==> src/rtl/pc_fetch_ctrl.sv <==
// Fetch-path sequencer: steps the PC through T0/T1/T2, hands off to execute,
// applies branch redirects, and reports halt, memory timeout and fetch count.
module pc_fetch_ctrl #(
  parameter int unsigned MEM_TIMEOUT = 15,
  parameter int unsigned COUNT_W     = 16
) (
  input  logic               clock,
  input  logic               clear,
  input  logic               run,
  input  logic               stall,
  input  logic               mem_ready,
  input  logic               exec_done,
  input  logic               branch_taken,
  input  logic               halt_req,
  output logic               pc_out,
  output logic               mar_in,
  output logic               pc_enable,
  output logic               pc_inc,
  output logic               target_out,
  output logic               mem_read,
  output logic               mdr_in,
  output logic               mdr_out,
  output logic               ir_in,
  output logic               ir_valid,
  output logic               halted,
  output logic               fault,
  output logic [2:0]         state,
  output logic [COUNT_W-1:0] fetch_count
);

  typedef enum logic [2:0] {
    StIdle   = 3'd0,
    StT0     = 3'd1,
    StT1     = 3'd2,
    StT2     = 3'd3,
    StExec   = 3'd4,
    StBranch = 3'd5,
    StHalt   = 3'd6,
    StFault  = 3'd7
  } state_e;

  // Last tolerated wait count; one more miss at this value is a fault.
  localparam logic [7:0] TimeoutLast = 8'(MEM_TIMEOUT - 1);

  state_e             state_q;
  logic [7:0]         tcount_q;
  logic [COUNT_W-1:0] count_q;
  logic               halt_flag_q;

  always_ff @(posedge clock) begin
    if (clear) begin
      state_q     <= StIdle;
      tcount_q    <= '0;
      count_q     <= '0;
      halt_flag_q <= 1'b0;
    end else begin
      unique case (state_q)
        StIdle: begin
          if (run) state_q <= StT0;
        end
        StT0: begin
          if (!stall) state_q <= StT1;
        end
        StT1: begin
          if (mem_ready) begin
            state_q  <= StT2;
            tcount_q <= '0;
          end else if (tcount_q == TimeoutLast) begin
            state_q <= StFault;
          end else begin
            tcount_q <= tcount_q + 8'd1;
          end
        end
        StT2: begin
          state_q <= StExec;
          if (count_q != '1) count_q <= count_q + COUNT_W'(1);
        end
        StExec: begin
          if (exec_done) begin
            if (branch_taken) begin
              state_q     <= StBranch;
              halt_flag_q <= halt_req;
            end else if (halt_req) begin
              state_q <= StHalt;
            end else if (!run) begin
              state_q <= StIdle;
            end else begin
              state_q <= StT0;
            end
          end
        end
        StBranch: begin
          halt_flag_q <= 1'b0;
          if (halt_flag_q)  state_q <= StHalt;
          else if (!run)    state_q <= StIdle;
          else              state_q <= StT0;
        end
        StHalt, StFault: ;
      endcase
    end
  end

  // Strobes decode from state; stall only masks the T0 bus transfer.
  always_comb begin
    pc_out     = 1'b0;
    mar_in     = 1'b0;
    pc_enable  = 1'b0;
    pc_inc     = 1'b0;
    target_out = 1'b0;
    mem_read   = 1'b0;
    mdr_in     = 1'b0;
    mdr_out    = 1'b0;
    ir_in      = 1'b0;
    ir_valid   = 1'b0;
    halted     = 1'b0;
    fault      = 1'b0;
    unique case (state_q)
      StT0: begin
        if (!stall) begin
          pc_out    = 1'b1;
          mar_in    = 1'b1;
          pc_enable = 1'b1;
          pc_inc    = 1'b1;
        end
      end
      StT1: begin
        mem_read = 1'b1;
        mdr_in   = 1'b1;
      end
      StT2: begin
        mdr_out  = 1'b1;
        ir_in    = 1'b1;
        ir_valid = 1'b1;
      end
      StBranch: begin
        target_out = 1'b1;
        pc_enable  = 1'b1;
      end
      StHalt:  halted = 1'b1;
      StFault: fault  = 1'b1;
      default: ;
    endcase
  end

  assign state       = state_q;
  assign fetch_count = count_q;

endmodule

==> config.mk <==
export PLATFORM = ihp-sg13g2
export DESIGN_NAME = pc_fetch_ctrl
export DESIGN_NICKNAME = d
export VERILOG_FILES = /design/src/rtl/pc_fetch_ctrl.sv
export SDC_FILE = /design/constraint.sdc
export NUM_CORES = 1
export LEC_CHECK = 0
export ABC_CLOCK_PERIOD_IN_PS = 1500
export BUFFER_PORTS_ARGS = -buffer_cell sg13g2_buf_2
export CAP_MARGIN = 15
export CORE_UTILIZATION = 54
export CTS_CLUSTER_SIZE = 8
export DETAILED_ROUTE_END_ITERATION = 10
export GPL_TIMING_DRIVEN = 0
export MAX_ROUTING_LAYER = Metal4
export PLACE_DENSITY = 0.82
export SLEW_MARGIN = 20
export SYNTH_ARGS = -nofsm -noshare
export SYNTH_HDL_FRONTEND = slang
export SYNTH_SLANG_ARGS = --single-unit
export TNS_END_PERCENT = 100
==> constraint.sdc <==
create_clock -name clock -period 1.5 [get_ports clock]
set_input_delay 0.075 -clock clock [delete_from_list [all_inputs] [get_ports clock]]
set_output_delay 0.075 -clock clock [all_outputs]
set_load 0.01 [all_outputs]
======== After elaboration in Yosys (flattened, before gate mapping) ========
Index checks and enable logic that the tools add are counted.
W data, S select, Z words.
storage, ports and cells
  register bits after elaboration ......... 28
  latch bits .............................. 0
  RAM bits ................................ 0
  ROM bits ................................ 0
  bits of input ports ..................... 8
  logic and storage cells ................. 51
  memories kept ........................... 0
cells by class
  add/sub/neg operators ................... 2
  multiply operators ...................... 0
  div/mod/pow operators ................... 0
  order comparisons ....................... 0
  equality and inequality tests ........... 15
  shifts and indexed selects .............. 0
  mux-type cells .......................... 23
  bitwise operators ....................... 0
  reductions and logical operators ........ 7
operators with widths
  kind                     count
  $mux W3                  8
  $pmux W3 S6              1
  $add A16 B1 Y16 const B  1
  $mux W8                  2
  $ne A16 B16 Y1 const B   1
  $eq A3 B3 Y1 const B     4
  $mux W1                  10
  $ne A2 B2 Y1 const B     5
  $add A8 B1 Y8 const B    1
  $eq A8 B4 Y1 const B     1
  $eq A3 B2 Y1 const B     2
  $reduce_bool A6 Y1       1
  $reduce_and A5 Y1        1
  $pmux W1 S2              2
  $reduce_and A2 Y1        2
  $eq A3 B1 Y1 const B     1
  $logic_not A3 Y1         1
  $ne A3 B3 Y1 const B     1
  $reduce_and A3 Y1        1
  $reduce_bool A2 Y1       1

======== Depth between registers and ports, before layout ========
Gate-level depths: netlist of the first run.
  word-level depth ........................ 5
  gate-level depth with buffers ........... 6
  mapped depth without buffers ............ 5

======== Worst setup path after synthesis of the first run ========
No wires, ideal clock.
  path kind ............................... register to register
  from .................................... register state_q[1], in the netlist state[1]
  to ...................................... register count_q[10], in the netlist fetch_count[10]
  arrival ................................. 1067 ps
  data required time ...................... 1378 ps
  setup slack ............................. 311 ps
  stages on the path, launching flop included .. 7
  buffers on the path ..................... 1
  clock period less this slack ............ 1189 ps
  cell sequence ........................... dfrbpq_1 > buf_16 > nand3b_1 > nor3_2 > and3_2 > mux2_1 > nor2b_1
on the way
  word-level cells in the longest chain between the ends .. 2
RTL lines
  item                         RTL line  text
  start, declared              45        state_e state_q;
  start signal, assigned       52        state_q <= StIdle;
  start signal, assigned       59        if (run) state_q <= StT0;
  start signal, assigned       62        if (!stall) state_q <= StT1;
  $eq A3 B2 Y1                 57        unique case (state_q)
  $reduce_and A2 Y1 (no line)  n/a
  end signal, assigned         76        if (count_q != '1) count_q <= count_q + COUNT_W'(1);
  end, declared                47        logic [COUNT_W-1:0] count_q;
No other way between the ends.
A chain may end at the register's enable or synchronous reset.

======== Worst setup path after layout of the first run ========
  from .................................... register state_q[1], in the netlist state[1]
  to ...................................... register tcount_q[7]
on the way
  word-level cells in the longest chain between the ends .. 2
RTL lines
  item                         RTL line  text
  $eq A3 B2 Y1                 57
  $reduce_and A2 Y1 (no line)  n/a
  end signal, assigned         71        tcount_q <= tcount_q + 8'd1;
  end, declared                46        logic [7:0] tcount_q;
No other way between the ends.

==> flow_metrics.tcl, run 1 <==
set metrics [dict create \
    htreeDepth 2 \
    slew_viol_final 0 \
    gp_congestion 0.631 \
    setup_viol 0 \
    clk_latency_ns 0.19 \
    avgSynthCellArea_um2 16.4 \
    synth_cells 175 \
    num_rows 18 \
    drt_iter0_markers 44 \
    grt_start_max_net_pins 9 \
    drcViolationCount 0 \
    first_pass_iters 4 \
    period_share_pct 91.1 \
    multiInputGateArea_um2 1310 \
    fill_cells 256 \
    syn-cell-area_um2 2860 \
    syn_to_final_growth_pct 23.2 \
    p_leak_uw 0.101 \
    skew_ns 0.00242 \
    grt_pass1_vias 1422 \
    p_per_area_nw_per_um2 501 \
    layout-drive-gt1-share_pct 20.3 \
    final_common_cell "buf_2" \
    peakVddDrop_v 0.00672 \
    final_cell_mix "38 x buf_2, 28 x dfrbpq_1, 28 x tiehi, 23 x nor2_1, 14 x buf_1" \
    root_buffer "buf_4" \
    timing.fmax_mhz 732 \
    antenna_cells 0 \
    whs_path_depth 3 \
    ys_seq_area_share_pct 47.9 \
    status "completed" \
    clock_path_buffers 2 \
    antenna_found_initial 0 \
    numClockSinks 28 \
    tightest_slew_ns 0.337 \
    num_vias 1367 \
    slew_headroom_pct 86.6 \
    drt-vias-per-instance 5.45 \
    register_area_um2 1370 \
    synth_seq_cells 28 \
    worstSetupPathType "reg -> reg" \
    drv_fanout 0 \
    rsz0062_at_grt "no" \
    hpwlAfterDp_um 3960 \
    fin_area_um2 3530 \
    ys_types 32 \
    core_um2 4930 \
    numCtsBuffers 5 \
    grtUsageTotal_pct 8.69 \
    die_w_um 108 \
    fin_nets 261 \
    totalWireLength_um 4990 \
    reg2reg_depth 7 \
    critPathCaptureType "flop" \
    worst_ep_required_time_ns 1.57 \
    tapCellCount 0 \
    hold_violations 0 \
    ioPinCount 39 \
    wire_per_inst_um 19.9 \
    setup.worst_path.start_class "flop" \
    die_area_um2 11600 \
    worstPathArrival_ns 1.43 \
    clk_transition_reported_paths_ns 0.05 \
    post-route-min-period_ns 1.37 \
    dpl_cell_area_um2 3440 \
    crit_path_max_fanout 8 \
    r2r_setup_slack_ns 0.13 \
    die_height_um 108 \
    max_cap_viol_count 0 \
    start_util_pct 58.1 \
    hold_path_class "in -> reg" \
    overflow 0 \
    port_buffers 38 \
    grt_first_pass_wirelength_um 8060 \
    ys_warn_count 1 \
    cts_tree "done" \
    fin_setup_tns_ns 0 \
    cts_resized 0 \
    ant_nets 0 \
]
[cell usage after synthesis, drive strengths merged]
library cell | number | area (µm²)
and4 | 1 | 14.5
mux2 | 2 | 36.3
nand3b | 4 | 50.8
or2 | 1 | 9.07
inv | 8 | 43.5
nand3 | 5 | 45.4
or3 | 2 | 25.4
a22oi | 2 | 21.7
xnor2 | 6 | 87.1
buf | 11 | 134
and3 | 4 | 50.8
dfrbpq | 28 | 1370
nor2b | 7 | 63.5
nand2 | 7 | 50.8
xor2 | 6 | 87.1
a221oi | 2 | 29.0
tiehi | 1 | 7.26
nand4 | 10 | 109
a21o | 1 | 12.7
nor2 | 23 | 167
nand2b | 2 | 23.6
a21oi | 12 | 109
nor4 | 7 | 98.0
and2 | 3 | 27.2
o21ai | 10 | 90.7
nor3 | 10 | 98.0
[power by group]
part | total [µW] | internal, µW | switching, µW
registers | 1080 | 1060 | 25.9
clock network | 271 | 123 | 147
logic | 415 | 197 | 218
[metrics by stage]
| stage | total power, µW | setup WS, ns | hold WS [ns] | instances | utilization [%] |
|---|---|---|---|---|---|
| finish | 1770 | 0.133 | 0.0938 | 251 | 71.5 |
| floorplan | 1370 | 0.311 | 0.191 | 202 | - |
| detailed placement | 1500 | 0.0803 | 0.295 | 245 | 69.8 |
| global route | 1840 | 0.0136 | 0.101 | 251 | 71.5 |
| CTS | 1770 | 0.0565 | 0.0887 | 250 | 71.2 |
| global placement | 1490 | 0.214 | 0.294 | 240 | 69.0 |
[worst max-delay path, cell delays in order, from the launching register on]
cell	delay, ns
dfrbpq_1	0.23
buf_16	0.09
buf_1	0.15
nand2b_2	0.13
nor4_2	0.22
nand4_1	0.19
or3_1	0.16
a21oi_1	0.08
[flip-flops by register name (all words and copies together) (netlist names)]
name / flops
fetch_count: 16
state: 3
halt_flag_q: 1
tcount_q: 8
[cell families after synthesis]
kind of cell / count (synthesis) / synth area share (%)
muxes: 2 / 1.27
other: 1 / 0.253
xor gates and xnor gates: 12 / 6.08
buffers and inverters: 19 / 6.21
and+or+nand+nor: 86 / 29.1
AOI/OAI and AO/OA: 27 / 9.19
DFF: 28 / 47.9
[layer usage]
metal | up-vias | GRT usage, % | wire (µm)
Metal5 | - | - | 0
Metal4 | 0 | 0.0847 | 59
Metal3 | 15 | 10.3 | 2330
Metal2 | 594 | 15.2 | 2600
Metal1 | 758 | - | -
[area by class of cell]
class                   instances  area share, %
inverters                       8           1.23
clock buffers                   5           2.06
repair buffers                 44           11.2
plain buffers                  11           3.81
flip-flops and latches         28           38.9
multi-input cells             127           37.0
tie cells                      28           5.76
[final timing paths]
check                                               from                        to
worst max-delay path               state[1]$_SDFFE_PP0P_  tcount_q[7]$_SDFFE_PP0P_
worst min-delay path                            halt_req  halt_flag_q$_SDFFE_PP0P_
worst max register to register     state[1]$_SDFFE_PP0P_  tcount_q[7]$_SDFFE_PP0P_
worst min register to register  halt_flag_q$_SDFFE_PP0P_  halt_flag_q$_SDFFE_PP0P_
[repair_timing]
action | CTS | global route
hold buffers | 0 | 0
setup endpoints to repair | 0 | 5
setup buffers | 0 | 1
No activity file was read; power rests on OpenSTA's default activity.
==> inputs of run 2 (changes only) <==
Settings changed: RECOVER_POWER set to 25, SLEW_MARGIN 20 to not set.
==> run 2 against run 1 <==
  * Critical path depth is the same
  * Wire length down 0.78%
  * Clock skew about the same
  * Via count increased by 0.44%
  * First-iteration DRC count down 4.5%
  * Flip-flop and latch count unchanged
  * Die area unchanged
  * Global-route usage unchanged
  * Hold slack hardly changed
  * Sequential share of layout area rose by 0.28 points
  * Core utilization fell by 0.52 points
  * Setup slack better by 0.0015 ns
  * Largest cell class unchanged
==> flow_metrics.tcl, run 2 (same netlist as run 1, synthesis figures left out) <==
set metrics [dict create \
    clk_transition_reported_paths_ns 0.05 \
    critPathCaptureType "flop" \
    cp_cell_sequence "buf_16 > buf_1 > nand2b_2 > nor4_2 > nand4_1 > or3_1 > a21oi_1" \
    crit_path_max_fanout 8 \
    slew_viol_final 0 \
    core_um2 4930 \
    grt_start_max_net_pins 9 \
    antenna_cells 0 \
    hpwlAfterDp_um 3960 \
    hold_buffers 0 \
    status "completed" \
    port_buffers 38 \
    tightest_slew_ns 0.333 \
    setup.worst_path.start_class "flop" \
    numCtsBuffers 5 \
    syn_to_final_growth_pct 22.3 \
    p_per_area_nw_per_um2 503 \
    fin_nets 261 \
    p_leak_uw 0.101 \
    ant_nets 0 \
    skew_ns 0.00239 \
    htreeDepth 2 \
    post-route-min-period_ns 1.37 \
    clock_path_buffers 2 \
    numClockSinks 28 \
    critical_path.slowest_cell "dfrbpq_1" \
    overflow 0 \
    drcViolationCount 0 \
    cts_tree "done" \
    die_area_um2 11600 \
    final_cell_mix "28 x buf_1, 28 x dfrbpq_1, 28 x tiehi, 24 x buf_2, 23 x nor2_1" \
    worst_ep_required_time_ns 1.57 \
    totalWireLength_um 4950 \
    rsz0062_at_grt "no" \
    peakVddDrop_v 0.00584 \
    drt_iter0_markers 42 \
    slew_headroom_pct 86.7 \
    layout-drive-gt1-share_pct 14.7 \
    multiInputGateArea_um2 1310 \
    max_cap_viol_count 0 \
    worstPathArrival_ns 1.43 \
    largest_reg_flops 16 \
    root_buffer "buf_4" \
    register_area_um2 1370 \
    gp_congestion 0.631 \
    clk_latency_ns 0.19 \
    wire_per_inst_um 19.7 \
    hold_violations 0 \
    timing.fmax_mhz 732 \
    critPathTopFamily "simple AND/OR/NAND/NOR gates" \
    setup_viol 0 \
    worstSetupPathType "reg -> reg" \
    start_util_pct 58.1 \
    drt-vias-per-instance 5.47 \
    ioPinCount 39 \
    fill_cells 263 \
    grt_pass1_vias 1422 \
    first_pass_iters 4 \
    antenna_found_initial 0 \
    die_height_um 108 \
    num_rows 18 \
    grtUsageTotal_pct 8.69 \
    tapCellCount 0 \
    die_w_um 108 \
    critPathBufInv 2 \
    worst_path_largest_cell_delay_ns 0.23 \
    hold_path_class "in -> reg" \
    grt_first_pass_wirelength_um 8060 \
    fin_setup_tns_ns 0 \
    period_share_pct 91.0 \
    drv_fanout 0 \
    num_vias 1373 \
    whs_ns 0.0936 \
]
[run 2: per-layer routing]
metal	track usage, %	part of all wire (%)	wire (µm)	up-vias
Metal5	-	0	0	-
Metal4	0.0847	1.4	67	0
Metal3	10.3	47	2330	19
Metal2	15.2	52	2560	594
Metal1	-	-	-	760
[run 2: timing repair]
action	CTS	global route
setup endpoints to repair	0	5
gates resized for setup	0	0
setup buffers	0	1
[run 2: path summary, 6_finish.rpt]
kind                               start                          end  slack [ns]  cells after the start
min                             halt_req     halt_flag_q$_SDFFE_PP0P_        0.09                      3
max                state[1]$_SDFFE_PP0P_     tcount_q[7]$_SDFFE_PP0P_        0.13                      7
max reg2reg        state[1]$_SDFFE_PP0P_     tcount_q[7]$_SDFFE_PP0P_        0.13                      7
min reg2reg  fetch_count[3]$_SDFFE_PP0P_  fetch_count[3]$_SDFFE_PP0P_        0.32                      2
[run 2: cell type report]
type	count	area share, %
Inverter	8	1.24
Clock buffer	5	2.07
Timing Repair Buffer	44	10.6
Tie cell	28	5.80
Multi-Input combinational cell	127	37.3
Buffer	11	3.83
Sequential cell	28	39.2
[run 2: per-stage QoR]
step | utilization (%) | area (µm²) | power [µW] | instances | setup slack, ns
after floorplan | - | 3060 | 1370 | 202 | 0.311
after global placement | 69.0 | 3400 | 1490 | 240 | 0.214
after detailed placement | 69.8 | 3440 | 1500 | 245 | 0.0803
after CTS | 71.2 | 3510 | 1770 | 250 | 0.0565
after global routing | 71.0 | 3500 | 1840 | 251 | 0.0136
final | 71.0 | 3500 | 1760 | 251 | 0.135
[run 2: worst reg2reg max path: stages (launching register included)]
cell      delay [ns]
dfrbpq_1        0.23
buf_16          0.09
buf_1           0.15
nand2b_2        0.13
nor4_2          0.22
nand4_1         0.19
or3_1           0.16
a21oi_1         0.08
[run 2: where the power goes]
part / internal [µW] / switching (µW) / total, µW
Clock: 123 / 146 / 269
Sequential: 1060 / 25.5 / 1080
Combinational: 193 / 218 / 411
==> inputs of run 3 (changes only) <==
--- a/config.mk
+++ b/config.mk
@@ -17,2 +17,3 @@
 export RECOVER_POWER = 25
+export REMOVE_ABC_BUFFERS = 1
 export SYNTH_ARGS = -nofsm -noshare
==> constraint.sdc (replaced) <==
create_clock -name clock -period 1.5 [get_ports clock]
set_input_delay 0.3 -clock clock [delete_from_list [all_inputs] [get_ports clock]]
set_output_delay 0.3 -clock clock [all_outputs]
set_load 0.01 [all_outputs]
==> run 3 against run 2 <==
  * First-iteration DRC count up 140%
  * Cell area down 2.9%
  * Largest cell class unchanged
  * Clock-buffer cell count unchanged
  * Critical path type is now reg -> out
  * Setup slack worse by 0.011 ns
  * Critical endpoint is now pc_enable
==> flow_metrics.tcl, run 3 (same netlist as run 1, synthesis figures left out) <==
set metrics [dict create \
    status "completed" \
    antenna_found_initial 0 \
    crit_path_max_fanout 8 \
    fill_cells 261 \
    setup_viol 0 \
    gp_congestion 0.611 \
    timing.fmax_mhz 727 \
    grtUsageTotal_pct 8.84 \
    critPathBufInv 3 \
    clock_path_buffers 2 \
    slew_viol_final 0 \
    numCtsBuffers 5 \
    worst_path_largest_cell_delay_ns 0.23 \
    first_pass_iters 4 \
    drcViolationCount 0 \
    hp-start "fetch_count[3]$_SDFFE_PP0P_" \
    worstSetupPathType "reg -> out" \
    layout-drive-gt1-share_pct 15.6 \
    critical_path.slowest_cell "dfrbpq_1" \
    peakVddDrop_v 0.00274 \
    final_cell_mix "28 x dfrbpq_1, 28 x tiehi, 25 x buf_2, 22 x nor2_1, 22 x buf_1" \
    grt_pass1_vias 1369 \
    die_area_um2 11600 \
    core_um2 4930 \
    fin_nets 253 \
    register_area_um2 1370 \
    cp_common_cell "buf_2" \
    syn_to_final_growth_pct 18.8 \
    num_vias 1365 \
    cp_cell_sequence "buf_2 > inv_2 > nor4_2 > or2_1 > buf_2" \
    start_util_pct 58.1 \
    antenna_cells 0 \
    rsz0062_at_grt "no" \
    max_cap_viol_count 0 \
    critPathCaptureType "primary output" \
    skew_ns 0.00454 \
    port_buffers 38 \
    slew_headroom_pct 87.0 \
    die_w_um 108 \
    hold_violations 0 \
    overflow 0 \
    grt_start_max_net_pins 9 \
    hpwlAfterDp_um 4140 \
    tapCellCount 0 \
    fin_setup_tns_ns 0 \
    drv_fanout 0 \
    hold_path_class "reg -> reg" \
    period_share_pct 91.8 \
    die_height_um 108 \
    ioPinCount 39 \
    dpl_cell_area_um2 3330 \
    cts_tree "done" \
    worst_ep_required_time_ns 1.20 \
    critical_path.startpoint "state[0]$_SDFFE_PP0P_" \
    num_rows 18 \
    p_leak_uw 0.106 \
    htreeDepth 2 \
    fin_area_um2 3400 \
    ant_nets 0 \
    largest_reg_flops 16 \
    p_per_area_nw_per_um2 500 \
    wire_per_inst_um 21.2 \
    drt-vias-per-instance 5.62 \
    root_buffer "buf_4" \
    drt_iter0_markers 99 \
    clk_transition_reported_paths_ns 0.05 \
    whs_ns 0.313 \
    numClockSinks 28 \
    tightest_slew_ns 0.326 \
    post-route-min-period_ns 1.38 \
    multiInputGateArea_um2 1320 \
    worstPathArrival_ns 1.08 \
    totalWireLength_um 5160 \
    r2r-start "tcount_q[0]$_SDFFE_PP0P_" \
    setup.worst_path.start_class "flop" \
    grt_first_pass_wirelength_um 8010 \
    clk_latency_ns 0.20 \
    critPathTopFamily "simple AND/OR/NAND/NOR gates" \
]
## run 3: repair_timing
action | in CTS | in global routing
gates resized for setup | 2 | 2
hold buffers | 0 | 0
setup endpoints to repair | 4 | 6
pin swaps | 0 | 0
setup buffers | 0 | 1
## run 3: layout make-up
cell class | count | share of cell area, %
Tie cell | 28 | 5.98
Clock buffer | 5 | 2.13
Sequential cell | 28 | 40.3
Timing Repair Buffer | 47 | 11.4
Multi-Input combinational cell | 127 | 38.8
Inverter | 8 | 1.33
## run 3: routing by layer
layer / global-route usage (%) / wire (µm)
Metal3: 9.53 / 2330
Metal5: - / 0
Metal4: 0.254 / 109
Metal2: 16.5 / 2720
## run 3: per-stage QoR
step	instances	setup WS, ns	power (µW)	utilization (%)
final	243	0.124	1700	68.9
after global routing	243	0.0161	1780	68.9
after CTS	242	0.0175	1700	69.2
after detailed placement	237	0.110	1430	67.5
after global placement	229	0.165	1410	66.3
after floorplan	191	0.0972	1280	-
## run 3: path summary, 6_finish.rpt
check | cells after the start | slack, ns | to
max | 5 | 0.12 | pc_enable
min | 2 | 0.31 | fetch_count[3]$_SDFFE_PP0P_
max reg2reg | 5 | 0.13 | state[0]$_SDFFE_PP0P_
min reg2reg | 2 | 0.31 | fetch_count[3]$_SDFFE_PP0P_
## run 3: power by group
part	total [µW]	internal [µW]	switching (µW)
sequential	1080	1060	24.8
combinational	346	133	214
clock	275	123	152
## run 3: worst min-delay path, cell delays in order (launching register included)
cell and delay [ns]:
dfrbpq_1 0.20, a21oi_1 0.05, nor3_1 0.03
